$ cat src/rtl/alu_pkg.sv
// Shared types for the ALU sequencer: opcode and FSM state encodings plus
// the instruction field positions.
// Optional build macro: TRAP_ON_OVF_EN adds the HALT state.
package alu_pkg;

    typedef enum logic [3:0] {
        OP_ADD = 4'd0,
        OP_INV = 4'd1,
        OP_AND = 4'd2,
        OP_OR  = 4'd3,
        OP_ASR = 4'd4,
        OP_SLL = 4'd5,
        OP_BEQ = 4'd6,
        OP_BNE = 4'd7,
        OP_XOR = 4'd8
    } alu_op_e;

    typedef enum logic [2:0] {
        ST_FETCH     = 3'd0,
        ST_DECODE    = 3'd1,
        ST_EXECUTE   = 3'd2,
        ST_WRITEBACK = 3'd3
`ifdef TRAP_ON_OVF_EN
        ,
        ST_HALT      = 3'd4
`endif
    } seq_state_e;

    // Instruction layout: [15:12] op, [11:8] rd, [7:4] rs1, [3:0] rs2.
    // Branches reuse [7:0] as a signed pc offset.
    localparam int OP_MSB  = 15;
    localparam int OP_LSB  = 12;
    localparam int RD_MSB  = 11;
    localparam int RD_LSB  = 8;
    localparam int RS1_MSB = 7;
    localparam int RS1_LSB = 4;
    localparam int RS2_MSB = 3;
    localparam int RS2_LSB = 0;
    localparam int OFF_MSB = 7;
    localparam int OFF_LSB = 0;

    // Highest opcode the ALU implements; anything above retires as illegal.
    localparam logic [3:0] OP_LAST_LEGAL = OP_XOR;

    function automatic logic is_branch_op(input logic [3:0] op);
        return (op == OP_BEQ) || (op == OP_BNE);
    endfunction

endpackage

$ cat src/rtl/reg_file.sv
// 16-entry register file: two asynchronous read ports, one synchronous write
// port. Register 0 always reads zero and ignores writes.
module reg_file #(
    parameter int DATA_W = 16
) (
    input  logic              clk,
    input  logic              rst_n,
    input  logic [3:0]        ra_addr,
    input  logic [3:0]        rb_addr,
    output logic [DATA_W-1:0] ra_data,
    output logic [DATA_W-1:0] rb_data,
    input  logic              we,
    input  logic [3:0]        waddr,
    input  logic [DATA_W-1:0] wdata
);

    logic [DATA_W-1:0] regs [16];

    // Storage: cleared by reset, written on the rising edge when enabled.
    always_ff @(posedge clk or negedge rst_n) begin
        if (!rst_n) begin
            for (int i = 0; i < 16; i++) begin
                regs[i] <= '0;
            end
        end else if (we && (waddr != 4'd0)) begin
            regs[waddr] <= wdata;
        end
    end

    assign ra_data = (ra_addr == 4'd0) ? '0 : regs[ra_addr];
    assign rb_data = (rb_addr == 4'd0) ? '0 : regs[rb_addr];

endmodule

$ cat src/rtl/alu_sequencer.sv
// Multi-cycle control unit for the external 16-bit ALU. Each accepted
// instruction walks FETCH -> DECODE -> EXECUTE -> WRITEBACK, four cycles.
// Optional build macro: TRAP_ON_OVF_EN -- an overflowing ADD is not written
// back, pc holds, and the sequencer parks in HALT until reset.
module alu_sequencer
    import alu_pkg::*;
#(
    parameter int          DATA_W   = 16,
    parameter int          PC_W     = 8,
    parameter int unsigned RESET_PC = 0
) (
    input  logic              clk,
    input  logic              rst_n,
    input  logic              instr_valid,
    output logic              instr_ready,
    input  logic [15:0]       instr,
    output logic [PC_W-1:0]   pc,
    output logic [DATA_W-1:0] alu_a,
    output logic [DATA_W-1:0] alu_b,
    output logic [3:0]        alu_s,
    input  logic [DATA_W-1:0] alu_f,
    input  logic              alu_take_branch,
    input  logic              alu_ovf,
    output logic              ovf_flag,
    output logic              illegal,
    output logic              halted
);

    seq_state_e        state;
    logic [15:0]       instr_p0;
    logic [DATA_W-1:0] res_p2;
    logic              take_p2;
    logic              ovf_p2;

    logic [3:0]        op_raw;
    logic [3:0]        rd;
    logic [3:0]        rs1;
    logic [3:0]        rs2;
    logic [7:0]        off;
    logic              is_branch;
    logic              is_illegal;
    logic              is_add;
    logic              trap;
    logic              wr_en;
    logic [DATA_W-1:0] rdata_a;
    logic [DATA_W-1:0] rdata_b;
    logic [PC_W-1:0]   next_pc;

    assign op_raw     = instr_p0[OP_MSB:OP_LSB];
    assign rd         = instr_p0[RD_MSB:RD_LSB];
    assign rs1        = instr_p0[RS1_MSB:RS1_LSB];
    assign rs2        = instr_p0[RS2_MSB:RS2_LSB];
    assign off        = instr_p0[OFF_MSB:OFF_LSB];
    assign is_branch  = is_branch_op(op_raw);
    assign is_illegal = op_raw > OP_LAST_LEGAL;
    assign is_add     = op_raw == OP_ADD;

`ifdef TRAP_ON_OVF_EN
    assign trap = is_add && ovf_p2;
`else
    assign trap = 1'b0;
`endif

    // Branches, illegal ops and trapped ADDs leave the register file alone.
    assign wr_en = (state == ST_WRITEBACK) && !is_branch && !is_illegal && !trap;

    // Taken branches add the sign-extended offset; everything else steps by one.
    assign next_pc = (is_branch && take_p2) ? pc + PC_W'($signed(off))
                                            : pc + PC_W'(1);

    reg_file #(.DATA_W(DATA_W)) u_reg_file (
        .clk     (clk),
        .rst_n   (rst_n),
        .ra_addr (is_branch ? rd : rs1),
        .rb_addr (rs2),
        .ra_data (rdata_a),
        .rb_data (rdata_b),
        .we      (wr_en),
        .waddr   (rd),
        .wdata   (res_p2)
    );

    // Sequencer FSM with registered handshake, ALU drive and status outputs.
    always_ff @(posedge clk or negedge rst_n) begin
        if (!rst_n) begin
            state       <= ST_FETCH;
            instr_ready <= 1'b0;
            instr_p0    <= '0;
            pc          <= PC_W'(RESET_PC);
            alu_a       <= '0;
            alu_b       <= '0;
            alu_s       <= '0;
            res_p2      <= '0;
            take_p2     <= 1'b0;
            ovf_p2      <= 1'b0;
            ovf_flag    <= 1'b0;
            illegal     <= 1'b0;
`ifdef TRAP_ON_OVF_EN
            halted      <= 1'b0;
`endif
        end else begin
            illegal <= 1'b0;
            case (state)
                ST_FETCH: begin
                    if (instr_valid && instr_ready) begin
                        instr_p0    <= instr;
                        instr_ready <= 1'b0;
                        state       <= ST_DECODE;
                    end else begin
                        instr_ready <= 1'b1;
                    end
                end
                ST_DECODE: begin
                    // Operands are latched here, so rd may alias rs1/rs2 safely.
                    if (!is_illegal) begin
                        alu_a <= rdata_a;
                        alu_b <= is_branch ? '0 : rdata_b;
                        alu_s <= op_raw;
                    end
                    state <= ST_EXECUTE;
                end
                ST_EXECUTE: begin
                    res_p2  <= alu_f;
                    take_p2 <= alu_take_branch;
                    ovf_p2  <= alu_ovf;
                    illegal <= is_illegal;
                    alu_a   <= '0;
                    alu_b   <= '0;
                    alu_s   <= '0;
                    state   <= ST_WRITEBACK;
                end
                ST_WRITEBACK: begin
                    if (is_add && ovf_p2) begin
                        ovf_flag <= 1'b1;
                    end
                    if (trap) begin
`ifdef TRAP_ON_OVF_EN
                        state  <= ST_HALT;
                        halted <= 1'b1;
`endif
                    end else begin
                        pc          <= next_pc;
                        instr_ready <= 1'b1;
                        state       <= ST_FETCH;
                    end
                end
`ifdef TRAP_ON_OVF_EN
                ST_HALT: begin
                    state <= ST_HALT;
                end
`endif
                default: begin
                    state <= ST_FETCH;
                end
            endcase
        end
    end

`ifndef TRAP_ON_OVF_EN
    assign halted = 1'b0;
`endif

endmodule

$ cat config.mk
export PLATFORM = asap7
export DESIGN_NAME = alu_sequencer
export DESIGN_NICKNAME = d
export VERILOG_FILES = /design/src/rtl/alu_pkg.sv /design/src/rtl/reg_file.sv /design/src/rtl/alu_sequencer.sv
export SDC_FILE = /design/constraint.sdc
export NUM_CORES = 1
export LEC_CHECK = 0
export BUFFER_PORTS_ARGS = -buffer_cell BUFx4_ASAP7_75t_R
export CAP_MARGIN = 20
export CORE_ASPECT_RATIO = 1.75
export CORE_MARGIN = 2.5
export CORE_UTILIZATION = 65
export CORNER = BC
export CTS_BUF_LIST = BUFx4_ASAP7_75t_R BUFx8_ASAP7_75t_R
export CTS_CLUSTER_DIAMETER = 40
export CTS_CLUSTER_SIZE = 8
export DETAILED_ROUTE_END_ITERATION = 6
export PLACE_DENSITY = 0.86
export SLEW_MARGIN = 20
export SYNTH_ARGS = -nofsm -noshare
export SYNTH_HDL_FRONTEND = slang
export SYNTH_SLANG_ARGS = --single-unit
export TNS_END_PERCENT = 1
$ cat constraint.sdc
# times in ps, capacitances in fF
create_clock -name clk -period 705 [get_ports clk]
set_input_delay 70.5 -clock clk [delete_from_list [all_inputs] [get_ports clk]]
set_output_delay 70.5 -clock clk [all_outputs]
set_load 0.5 [all_outputs]
==> results.rst, run 1 <==
.. list-table::
   :header-rows: 1

   * - Metric
     - Value
   * - Resized cells post-CTS
     - 0
   * - Total number of vias
     - ~22000
   * - Share of synthesized flip-flops with an asynchronous set or reset
     - 100%
   * - Category of the worst setup path launch point
     - flip-flop
   * - Slew headroom
     - 27.3%
   * - # H-tree levels
     - 2
   * - Total Routed Length
     - ~7700 µm
   * - Primary FF master, synth
     - DFFASRHQNx1_ASAP7_75t_R
   * - Clock net sink count
     - ~320
   * - Worst skew pair latency
     - 66 ps
   * - Portion of the clock cycle consumed by the worst path in the final layout
     - around 58%
   * - Final critical path time including I/O delays and setup
     - approximately 410 ps
   * - 1st-pass router iterations
     - 4
   * - Number of cells on the worst reg-to-reg path
     - 6
   * - Library cell used as clock root buffer
     - BUFx8_ASAP7_75t_R
   * - Pwr Density
     - ~14000 nW/µm²
   * - Unrepaired setup endpoints after global routing
     - no
   * - Count of placed standard cells including taps
     - 2521
   * - Setup violation total in the final timing report
     - 0
   * - Vias per cell
     - slightly below 9
   * - Fraction of final layout cells sized beyond drive strength 1
     - between 10% and 20%
   * - Routability-driven placement congestion ratio
     - a little under 0.6
   * - Die Span X
     - 20.9 µm
   * - CTS Buf Count
     - 46
   * - Number of hold violations in the final report
     - 0
   * - Max frequency
     - approximately 2400 MHz
   * - Type of destination of the critical path
     - flip-flop
   * - Worst hold slack across all endpoints
     - approximately 11 ps
   * - Required time reported for the critical path endpoint
     - roughly 750 ps
   * - Status
     - finished, final reports clean
   * - M2 Resource Use GR
     - a little over a quarter
   * - Count of non-filler cells in the finished layout
     - about 2600
   * - Worst setup startpoint
     - instr_p0[15]
   * - Pin count of the biggest net entering global routing
     - approximately 130
   * - Global-route usage over all layers
     - 13.1%
   * - DIE HEIGHT
     - 32.9 µm
   * - Transition time of the tightest slew-check pin
     - approximately 230 ps
   * - Worst ir drop on vdd
     - 10.9 mV
   * - Aggregate negative setup slack
     - 0 ps
   * - Number of distinct library cells after synthesis
     - 45
   * - Number of design-rule violations left by the first detailed-router iteration
     - 650
   * - Synthesized netlist cell count
     - roughly 2100
   * - Post CTS Setup Buffer Count
     - 0
   * - Total area of multi-input combinational cells
     - approximately 150 µm²
   * - Total DRC errors in the routed layout
     - 0
   * - Count of filler cells inserted in the layout
     - ~2300
   * - Global routing usage on M3
     - 29.6%
   * - Area fraction of the dominant cell type after synthesis
     - around 42%
   * - Clock slew at the register clock pins of the worst setup and hold paths
     - between 10 and 15 ps
   * - Layer with the highest usage
     - M3
   * - Leakage power of the design
     - 147 nW
   * - CTS tree
     - done
   * - Max-cap viol count
     - 0
   * - Max clock buf depth
     - 3
   * - Start of the worst register-to-register path
     - instr_p0[15]
   * - Worst setup endpoint
     - alu_a[7]
   * - Total standard cell area after synthesis
     - 289 µm²
   * - Part of the Yosys area used for sequential elements
     - a little over two fifths
   * - Global-route wire length before repair
     - approximately 11000 µm
   * - Row Count
     - 102
   * - Top post-synthesis cells by count
     - AND3x1_ASAP7_75t_R (336), DFFASRHQNx1_ASAP7_75t_R (323), AO21x1_ASAP7_75t_R (270), AOI21x1_ASAP7_75t_R (228), BUFx2_ASAP7_75t_R (189)
   * - Via count of the first global-routing pass
     - between 15000 and 20000
   * - R2r setup slk
     - about 300 ps
   * - Signed area change from the synthesized netlist to the final layout
     - 8.40%
   * - Residual antenna-violating net count after detailed routing
     - 0
   * - Post-synthesis cell type with the largest combined area
     - DFFASRHQNx1_ASAP7_75t_R
   * - Largest driver fanout on the critical path
     - 35
   * - Worst Clk Skew
     - roughly 5.7 ps
   * - Antenna Diode Count
     - 0
   * - Gr ovfl total
     - 0
   * - Worst endpoint data arrival time
     - 457 ps
   * - Area of the core
     - between 400 and 500 µm²
   * - Initial Utilization
     - roughly two thirds
   * - Hold Path Class
     - in2async
   * - Post-synthesis register bit count
     - 323
   * - DP Wirelength
     - ~4900 µm
   * - Total count of max-transition violations in the final report
     - 0
   * - End of the worst register-to-register path
     - alu_a[7]
   * - Most used standard cell by instance count after synthesis
     - AND3x1_ASAP7_75t_R
   * - Full die area
     - 689 µm²
   * - Total of warnings raised by yosys
     - 1
   * - # hold bufs at CTS
     - 0
   * - Routed wirelength normalized by instance count
     - ~3 µm
   * - Avg Synthesized Cell Area
     - approximately 0.14 µm²
   * - Synth top area cells
     - DFFASRHQNx1_ASAP7_75t_R (42%), AND3x1_ASAP7_75t_R (10%), AOI21x1_ASAP7_75t_R (9.2%)
   * - M4 usage in global routing
     - 3.55%
   * - Kind of critical path
     - reg2reg
   * - Sequential cell area in the final layout
     - 122 µm²
   * - Top Ports
     - 85
   * - Number of nets in the layout
     - about 2400
   * - PortBufs
     - just over 80
-- routing by layer --
layer	wire length (µm)	vias up
M2	1950	12200
M5	278	6
M6	8	0
M4	1280	246
M3	4210	2332
M7	0	-
M1	-	7611
-- how the worst min path moves through the flow --
| stage | depth (start not counted) | start | end |
|---|---|---|---|
| 2_1_floorplan | 1 | alu_s[0] | alu_s[0] |
| 3_3_place_gp | 1 | alu_s[0] | alu_s[0] |
| 3_5_place_dp | 1 | alu_s[1] | alu_s[1] |
| 4_1_cts | 1 | rst_n | u_reg_file.regs[40] |
| 5_1_grt | 1 | rst_n | u_reg_file.regs[40] |
| 6_report | 1 | rst_n | u_reg_file.regs[40] |
-- power by group --
group	internal, mW	leakage, nW	switching [mW]	total, mW
combinational	1.24	104	1.23	2.47
clock	0.301	7.27	0.242	0.543
sequential	1.01	35.4	0.416	1.42
total	2.55	147	1.89	4.44
-- cell usage in the layout, fill, tap and decap left out, drive strengths merged, types with 41 or more instances in the layout --
cell type / instances
AND2: 76
AO21: 270
NOR2: 41
OR3: 58
OA21: 75
BUF: 150
INV: 117
OA211: 98
NAND2: 108
TIEHI: 323
AND3: 337
AOI21: 228
DFFASRHQN: 323
-- flip-flops by register name (all words and copies together), names as in the netlist --
name and flops:
u_reg_file.regs 240, alu_a 16, alu_b 16, instr_p0 16, res_p2 16, pc 8, alu_s 4, state 2
illegal 1, instr_ready 1, ovf_flag 1, ovf_p2 1, take_p2 1
-- critical path, cell delays in order (launching register included) --
cell,delay (ps)
DFFASRHQNx1_ASAP7_75t_R,71
NAND2x2_ASAP7_75t_R,37
AO21x1_ASAP7_75t_R,96
NAND2x1_ASAP7_75t_R,84
OA22x2_ASAP7_75t_R,43
AO21x1_ASAP7_75t_R,20
NAND3x1_ASAP7_75t_R,16
-- area by class of cell --
type	instances	area share, %
well taps	204	1.90
clock inverters	2	0.0512
clock buffers	47	2.62
multi-input cells	1455	46.6
flip-flops and latches	323	39.1
repair buffers	103	3.65
inverters	115	1.61
tie cells	324	4.52
-- logic make-up after synthesis --
family / Yosys count / synth area share [%]
xor+xnor: 10 / 0.555
other cells: 2 / 0.0303
compound gates: 781 / 29.1
fa+ha+maj: 3 / 0.161
simple gates: 661 / 20.7
buf+inv: 323 / 7.16
flops: 323 / 42.4
-- stage by stage --
step / instance area (µm²) / setup slack [ps] / utilization (%) / power [mW]
after global routing: 313 / 292 / 71.7 / 4.54
after CTS: 312 / 307 / 71.5 / 4.37
after detailed placement: 304 / 310 / 69.5 / 3.84
after floorplan: 303 / 374 / - / 3.48
after global placement: 304 / 316 / 69.5 / 3.79
final: 313 / 296 / 71.7 / 4.44
Note: power is estimated with default switching activity, not from simulation.
==> inputs of run 2 (changes only) <==
--- a/config.mk
+++ b/config.mk
@@ -5,17 +5,18 @@
 export SDC_FILE = /design/constraint.sdc
 export NUM_CORES = 1
 export LEC_CHECK = 0
+export ABC_AREA = 1
 export BUFFER_PORTS_ARGS = -buffer_cell BUFx4_ASAP7_75t_R
 export CAP_MARGIN = 20
 export CORE_ASPECT_RATIO = 1.75
 export CORE_MARGIN = 2.5
-export CORE_UTILIZATION = 65
+export CORE_UTILIZATION = 64
 export CORNER = BC
 export CTS_BUF_LIST = BUFx4_ASAP7_75t_R BUFx8_ASAP7_75t_R
 export CTS_CLUSTER_DIAMETER = 40
 export CTS_CLUSTER_SIZE = 8
 export DETAILED_ROUTE_END_ITERATION = 6
-export PLACE_DENSITY = 0.86
+export PLACE_DENSITY = 0.85
 export SLEW_MARGIN = 20
 export SYNTH_ARGS = -nofsm -noshare
 export SYNTH_HDL_FRONTEND = slang
==> constraint.sdc (replaced) <==
# times in ps, capacitances in fF
create_clock -name clk -period 403 [get_ports clk]
set_input_delay 40.3 -clock clk [delete_from_list [all_inputs] [get_ports clk]]
set_output_delay 40.3 -clock clk [all_outputs]
set_load 0.5 [all_outputs]
==> run 2 against run 1 <==
  * Global-route usage fell by 0.66 points
  * Hold slack got worse by 6.3 ps
  * Critical path type unchanged
  * Synthesized cell count increased by 11%
  * Largest cell class unchanged
==> results.rst, run 2 <==
.. list-table::
   :header-rows: 1

   * - Metric
     - Value
   * - Status
     - finished, final reports clean
   * - Post-synthesis register bit count
     - ~320
   * - Number of design-rule violations left by the first detailed-router iteration
     - ~600
   * - 1st-pass router iterations
     - 4
   * - Worst skew pair latency
     - 66 ps
   * - Antenna Diode Count
     - 0
   * - Synth top area cells
     - DFFASRHQNx1_ASAP7_75t_R (41%), AO21x1_ASAP7_75t_R (15%), NAND2x1_ASAP7_75t_R (9.5%)
   * - Routed wirelength normalized by instance count
     - approximately 2.6 µm
   * - PortBufs
     - just over 80
   * - Biggest register
     - u_reg_file.regs
   * - Part of the Yosys area used for sequential elements
     - roughly 41%
   * - Die Span X
     - between 20 and 25 µm
   * - Pwr Density
     - between 20000 and 25000 nW/µm²
   * - Share of synthesized flip-flops with an asynchronous set or reset
     - 100%
   * - Top library cells by usage in the layout, fill and taps aside
     - AO21x1_ASAP7_75t_R (498), NAND2x1_ASAP7_75t_R (325), DFFASRHQNx1_ASAP7_75t_R (323), TIEHIx1_ASAP7_75t_R (323), INVx1_ASAP7_75t_R (290)
   * - Vias per cell
     - about 7.6
   * - Max frequency
     - about 3000 MHz
   * - Routability-driven placement congestion ratio
     - ~0.63
   * - Total count of max-transition violations in the final report
     - 0
   * - Type of destination of the critical path
     - flip-flop
   * - Leading cell type in the layout, fill and taps excluded
     - AO21x1_ASAP7_75t_R
   * - Setup violation total in the final timing report
     - 0
   * - Library cell used as clock root buffer
     - BUFx8_ASAP7_75t_R
   * - Top post-synthesis cells by count
     - AO21x1_ASAP7_75t_R (498), NAND2x1_ASAP7_75t_R (325), DFFASRHQNx1_ASAP7_75t_R (323), INVx1_ASAP7_75t_R (292), NOR2x1_ASAP7_75t_R (264)
   * - Switching power
     - around 3.3 mW
   * - Switch share
     - about half
   * - Worst endpoint data arrival time
     - just under 400 ps
   * - Required time reported for the critical path endpoint
     - ~450 ps
   * - Clock slew at the register clock pins of the worst setup and hold paths
     - roughly 10 ps
   * - Avg Synthesized Cell Area
     - 0.128 µm²
   * - Total of warnings raised by yosys
     - 1
   * - Total number of vias
     - between 20000 and 25000
   * - Hold Path Class
     - in2reg
   * - Category of the worst setup path launch point
     - flip-flop
   * - Via count of the first global-routing pass
     - approximately 21000
   * - Utilization after layout
     - a little under three quarters
   * - Largest driver fanout on the critical path
     - 35
   * - Transition time of the tightest slew-check pin
     - about 290 ps
   * - Post CTS Setup Buffer Count
     - 0
   * - Synthesized netlist cell count
     - around 2300
   * - Unrepaired setup endpoints after global routing
     - no
   * - Pin count of the biggest net entering global routing
     - 96
   * - CTS Buf Count
     - 46
   * - Number of distinct library cells after synthesis
     - 35
   * - Crit path cell chain
     - INVx2, NOR2x2, NAND2x2, NAND2x2, NAND2x2, BUFx6f, NAND2x1, AOI21x1, OAI21x1, NAND2x1, OAI21x1, OAI21x1
   * - Total Routed Length
     - about 7500 µm
   * - Area fraction of the dominant cell type after synthesis
     - 41.0%
   * - Most used standard cell by instance count after synthesis
     - AO21x1_ASAP7_75t_R
   * - Post-route total power
     - between 6 and 7 mW
   * - Leakage power of the design
     - about 160 nW
   * - Final critical path time including I/O delays and setup
     - about 340 ps
   * - Max-cap viol count
     - 0
   * - DIE HEIGHT
     - around 34 µm
   * - Signed area change from the synthesized netlist to the final layout
     - 10.2%
   * - Initial Utilization
     - between 60% and 70%
   * - Number of nets in the layout
     - approximately 2700
   * - Clock power frac
     - between 10% and 20%
   * - Total DRC errors in the routed layout
     - 0
   * - Worst ir drop on vdd
     - just under 9 mV
   * - Gr ovfl total
     - 0
   * - Residual antenna-violating net count after detailed routing
     - 0
   * - Relative contribution of sequential cells to total power
     - 30.0%
   * - Number of flip-flops under the largest register name
     - between 200 and 250
   * - Cell with the largest stage delay on the worst path
     - DFFASRHQNx1_ASAP7_75t_R
   * - Aggregate negative setup slack
     - 0 ps
   * - Row Count
     - between 100 and 150
   * - Primary FF master, synth
     - DFFASRHQNx1_ASAP7_75t_R
   * - Slew headroom
     - just over 8%
   * - Fraction of final layout cells sized beyond drive strength 1
     - between 10% and 20%
   * - Internal Pwr Total
     - roughly 3.5 mW
   * - Total standard cell area after synthesis
     - 299 µm²
   * - Portion of the clock cycle consumed by the worst path in the final layout
     - between 80% and 90%
   * - Clock net sink count
     - between 300 and 400
   * - Max clock buf depth
     - 3
   * - Full die area
     - around 700 µm²
   * - Stage delay of the slowest cell on the critical path
     - about 52 ps
   * - Global-route wire length before repair
     - 11400 µm
   * - DP Wirelength
     - ~5000 µm
   * - Global-route usage over all layers
     - 12.4%
   * - Kind of critical path
     - reg2reg
   * - Worst Clk Skew
     - 5.31 ps
   * - Share of power burned in combinational logic
     - a little under three fifths
   * - Critical path's top delay family
     - simple AND/OR/NAND/NOR gates
   * - Top Ports
     - 85
   * - Area of the core
     - roughly 460 µm²
   * - CTS tree
     - done
   * - # H-tree levels
     - 2
   * - Post-synthesis cell type with the largest combined area
     - DFFASRHQNx1_ASAP7_75t_R
   * - Buffer and inverter count on the worst path
     - 2
   * - Number of hold violations in the final report
     - 0
[run 2: cell count changes after synthesis, sizes merged, moves of 121 or more]
cell,before,now
AO21,270,500
AOI21,228,107
AND3,337,7
NAND2,108,336
INV,115,295
NOR2,41,266
[run 2: power groups by stage]
| stage | sequential, mW | combinational [mW] | clock (mW) |
|---|---|---|---|
| 2_1_floorplan | 1.78 | 3.47 | 0 |
| 3_3_place_gp | 2.05 | 3.72 | 0 |
| 3_5_place_dp | 2.06 | 3.76 | 0 |
| 4_1_cts | 2.04 | 3.78 | 0.959 |
| 5_1_grt | 2.07 | 3.95 | 0.999 |
| 6_report | 2.05 | 3.83 | 0.964 |
[run 2: layout make-up]
cell class / count / area, µm²
clock buffers: 46 / 8.05
clock inverters: 4 / 0.408
fillers: 2420 / 132
inverters: 295 / 13.0
multi-input cells: 1523 / 148
flip-flops and latches: 323 / 122
well taps: 210 / 6.12
tie cells: 324 / 14.2
repair buffers: 182 / 17.3
[run 2: worst paths after layout]
check,endpoint,slack [ps],cells past startpoint,start
setup / recovery,alu_a[0],65,12,instr_p0[15]
hold / removal,res_p2[4],5,3,alu_f[4]
setup reg to reg,alu_a[0],65,12,instr_p0[15]
hold reg to reg,alu_b[8],39,1,alu_b[8]
max in group asynchronous,u_reg_file.regs[65],226,5,rst_n
min in group asynchronous,u_reg_file.regs[182],10,4,rst_n
[run 2: layer usage]
layer	wire length [µm]	part of all wire, %	track usage (%)
M3	4140	55	29.0
M5	343	4.6	3.62
M4	1020	14	2.42
M6	0	0	0
M7	0	0	0
M2	2010	27	24.5
[run 2: repair_timing]
item / CTS / global route
endpoints found under the setup margin: 0 / 0
endpoints found under the hold margin: 122 / 5
resized for setup: 0 / 0
hold buffers: 41 / 1
[run 2: worst min-delay path: stages]
cell	delay, ps
BUFx2_ASAP7_75t_R	10
BUFx4_ASAP7_75t_R	17
AO21x1_ASAP7_75t_R	14
[run 2: kinds of logic (layout without fill, tap and decap cells)]
family / count (synthesis) / count (layout) / share of synthesized area, %
compound gates: 863 / 863 / 28.9
xor+xnor: 11 / 11 / 0.590
fa+ha+maj: 1 / 1 / 0.0683
buf+inv: 486 / 527 / 9.54
flops: 323 / 323 / 41.0
other cells: 2 / 324 / 0.0293
simple gates: 648 / 648 / 19.9
[run 2: through the flow]
step                      cells  hold WS (ps)  cell area [µm²]  setup slack (ps)
after floorplan            2656          23.4              313               145
after global placement     2815          37.5              318              86.9
after detailed placement   2815          37.7              318              79.7
after CTS                  2906        0.0551              329              75.7
after global routing       2907          1.06              329              59.3
final                      2907          4.53              329              64.9
==> inputs of run 3 (changes only) <==
==> constraint.sdc (replaced) <==
# times in ps, capacitances in fF
create_clock -name clk -period 340 [get_ports clk]
set_input_delay 34 -clock clk [delete_from_list [all_inputs] [get_ports clk]]
set_output_delay 34 -clock clk [all_outputs]
set_load 0.5 [all_outputs]
==> run 3 against run 2 <==
  * First-iteration DRC count decreased by 3.0%
  * Critical path type unchanged
  * Cell area is 1.8% higher
  * Final cell count rose by 1.9%
  * Clock skew decreased by 0.84 ps
  * Largest cell class unchanged
  * Clock power grew 20%
  * Largest power group unchanged
==> results.rst, run 3 (same netlist as run 2, synthesis figures left out) <==
.. list-table::
   :header-rows: 1

   * - Metric
     - Value
   * - Top library cells by usage in the layout, fill and taps aside
     - AO21x1_ASAP7_75t_R (498), NAND2x1_ASAP7_75t_R (325), DFFASRHQNx1_ASAP7_75t_R (323), TIEHIx1_ASAP7_75t_R (323), INVx1_ASAP7_75t_R (290)
   * - Global-route usage over all layers
     - 12.5%
   * - Routed wirelength normalized by instance count
     - around 2.6 µm
   * - Vias per cell
     - 7.72
   * - Total DRC errors in the routed layout
     - 0
   * - Share of power burned in combinational logic
     - approximately 56%
   * - Worst hold slack across all endpoints
     - about 5.0 ps
   * - Type of destination of the critical path
     - flip-flop
   * - DP Wirelength
     - 5230 µm
   * - Leading cell type in the layout, fill and taps excluded
     - AO21x1_ASAP7_75t_R
   * - PortBufs
     - 83
   * - Signed area change from the synthesized netlist to the final layout
     - 12.1%
   * - Worst Clk Skew
     - 4.47 ps
   * - Required time reported for the critical path endpoint
     - approximately 390 ps
   * - Pwr Density
     - about 25000 nW/µm²
   * - Fraction of final layout cells sized beyond drive strength 1
     - about 14%
   * - Number of flip-flops under the largest register name
     - 240
   * - Via count of the first global-routing pass
     - approximately 21000
   * - Unrepaired setup endpoints after global routing
     - no
   * - Number of hold violations in the final report
     - 0
   * - M3 routed WL
     - about 4200 µm
   * - Total number of vias
     - between 20000 and 25000
   * - Max-cap viol count
     - 0
   * - Worst endpoint data arrival time
     - about 370 ps
   * - Post-route total power
     - 8.23 mW
   * - Largest driver fanout on the critical path
     - 17
   * - Transition time of the tightest slew-check pin
     - roughly 190 ps
   * - Max clock buf depth
     - 3
   * - DIE HEIGHT
     - 33.6 µm
   * - Clock slew at the register clock pins of the worst setup and hold paths
     - 10 ps
   * - CTS tree
     - done
   * - Biggest register
     - u_reg_file.regs
   * - Area of the core
     - 461 µm²
   * - Internal Pwr Total
     - 4.25 mW
   * - Residual antenna-violating net count after detailed routing
     - 0
   * - Setup violation total in the final timing report
     - 0
   * - Row Count
     - roughly 110
   * - Library cell used as clock root buffer
     - BUFx8_ASAP7_75t_R
   * - Portion of the clock cycle consumed by the worst path in the final layout
     - between 90% and 100%
   * - Resized cells post-CTS
     - 0
   * - Slew headroom
     - 39.7%
   * - Kind of critical path
     - reg2reg
   * - # hold bufs at CTS
     - 70
   * - Buffer and inverter count on the worst path
     - 3
   * - Routability-driven placement congestion ratio
     - 0.614
   * - Worst ir drop on vdd
     - approximately 11 mV
   * - R2r setup slk
     - roughly 14 ps
   * - Initial Utilization
     - approximately 65%
   * - Max frequency
     - about 3100 MHz
   * - Gr ovfl total
     - 0
   * - Status
     - finished, final reports clean
   * - Switch share
     - between 40% and 50%
   * - Worst setup startpoint
     - instr_p0[15]
   * - Crit. path cell count
     - 12
   * - Total count of max-transition violations in the final report
     - 0
   * - Hold Path Class
     - in2async
   * - Stage delay of the slowest cell on the critical path
     - roughly 52 ps
   * - Final standard cell area without fillers
     - between 300 and 400 µm²
   * - Start of the worst register-to-register path
     - instr_p0[15]
   * - M2 routed wirelength after detailed routing
     - about 2000 µm
   * - Relative contribution of sequential cells to total power
     - 29.7%
   * - Antenna Diode Count
     - 0
   * - Utilization after layout
     - 72.7%
   * - Aggregate negative setup slack
     - 0 ps
   * - Number of cells on the worst reg-to-reg path
     - 12
   * - Clock power frac
     - approximately 14%
   * - Post CTS Setup Buffer Count
     - 0
   * - Number of design-rule violations left by the first detailed-router iteration
     - about 570
   * - Placed standard-cell area
     - 321 µm²
   * - Total Routed Length
     - approximately 7700 µm
   * - Full die area
     - slightly above 700 µm²
   * - # H-tree levels
     - 2
   * - Global-route wire length before repair
     - between 10000 and 15000 µm
   * - Clock net sink count
     - roughly 320
   * - Top Metal Used
     - M7
   * - CTS Buf Count
     - 46
   * - Switching power
     - about 4.0 mW
   * - Top Ports
     - between 80 and 90
   * - 1st-pass router iterations
     - 4
   * - End of the worst register-to-register path
     - alu_a[9]
   * - Leakage power of the design
     - approximately 170 nW
   * - Worst skew pair latency
     - about 65 ps
   * - Critical path's top delay family
     - buffers and inverters
   * - Number of nets in the layout
     - approximately 2800
   * - M4 wirelength from detailed routing
     - between 1000 and 1500 µm
   * - Cell with the largest stage delay on the worst path
     - DFFASRHQNx1_ASAP7_75t_R
   * - Most Frequent Cell on Critical Path
     - OAI21x1_ASAP7_75t_R
   * - Category of the worst setup path launch point
     - flip-flop
   * - Final critical path time including I/O delays and setup
     - between 300 and 400 ps
   * - Pin count of the biggest net entering global routing
     - 131
   * - Die Span X
     - about 21 µm
   * - Crit path cell chain
     - INVx2, NOR2x2, NAND2x2, NAND2x1, OAI21x1, INVx3, BUFx3, AOI21x1, OAI21x1, NAND2x1, OAI21x1, OAI21x1
[run 3: cell count changes in the layout (fill, tap and decap cells not counted), sizes merged]
| cell | before | now |
|---|---|---|
| BUF | 228 | 287 |
| INV | 299 | 296 |
[run 3: through the flow]
| stage | setup slack, ps | std cells |
|---|---|---|
| floorplan | 82.4 | 2656 |
| finish | 14.3 | 2963 |
| detailed placement | 29.8 | 2839 |
| global route | 9.83 | 2963 |
| global placement | 37.9 | 2839 |
| CTS | 26.3 | 2959 |
[run 3: routing by layer]
layer	global-route usage, %	vias up
M7	0	-
M6	0	2
M5	3.72	4
M4	2.53	294
M3	29.3	2161
M2	24.4	12400
M1	-	8029
[run 3: worst max-delay path by stage]
stage	endpoint	slack (ps)
2_1_floorplan	alu_a[4]	82
3_3_place_gp	u_reg_file.regs[236]	38
3_5_place_dp	u_reg_file.regs[236]	30
4_1_cts	u_reg_file.regs[234]	26
5_1_grt	alu_a[9]	10
6_report	alu_a[9]	14
[run 3: worst reg2reg max path, stage by stage, from the launching register on]
cell                     delay, ps
DFFASRHQNx1_ASAP7_75t_R         52
INVx2_ASAP7_75t_R               23
NOR2x2_ASAP7_75t_R              17
NAND2x2_ASAP7_75t_R             28
NAND2x1_ASAP7_75t_R             13
OAI21x1_ASAP7_75t_R             23
INVx3_ASAP7_75t_R               36
BUFx3_ASAP7_75t_R               40
AOI21x1_ASAP7_75t_R             32
OAI21x1_ASAP7_75t_R             10
NAND2x1_ASAP7_75t_R             15
OAI21x1_ASAP7_75t_R             10
OAI21x1_ASAP7_75t_R             13
[run 3: cell type report]
type	instances	area (µm²)
Clock buffer	49	8.57
Clock inverter	1	0.0875
Fill cell	2356	126
Inverter	295	13.0
Multi-Input combinational cell	1523	148
Sequential cell	323	122
Tap cell	210	6.12
Tie cell	324	14.2
Timing Repair Buffer	238	22.9
[run 3: power groups by stage]
stage,Combinational (mW),Clock (mW),Sequential [mW]
2_1_floorplan,4.11,0,2.11
3_3_place_gp,4.48,0,2.44
3_5_place_dp,4.52,0,2.45
4_1_cts,4.56,1.15,2.43
5_1_grt,4.76,1.20,2.46
6_report,4.62,1.16,2.44
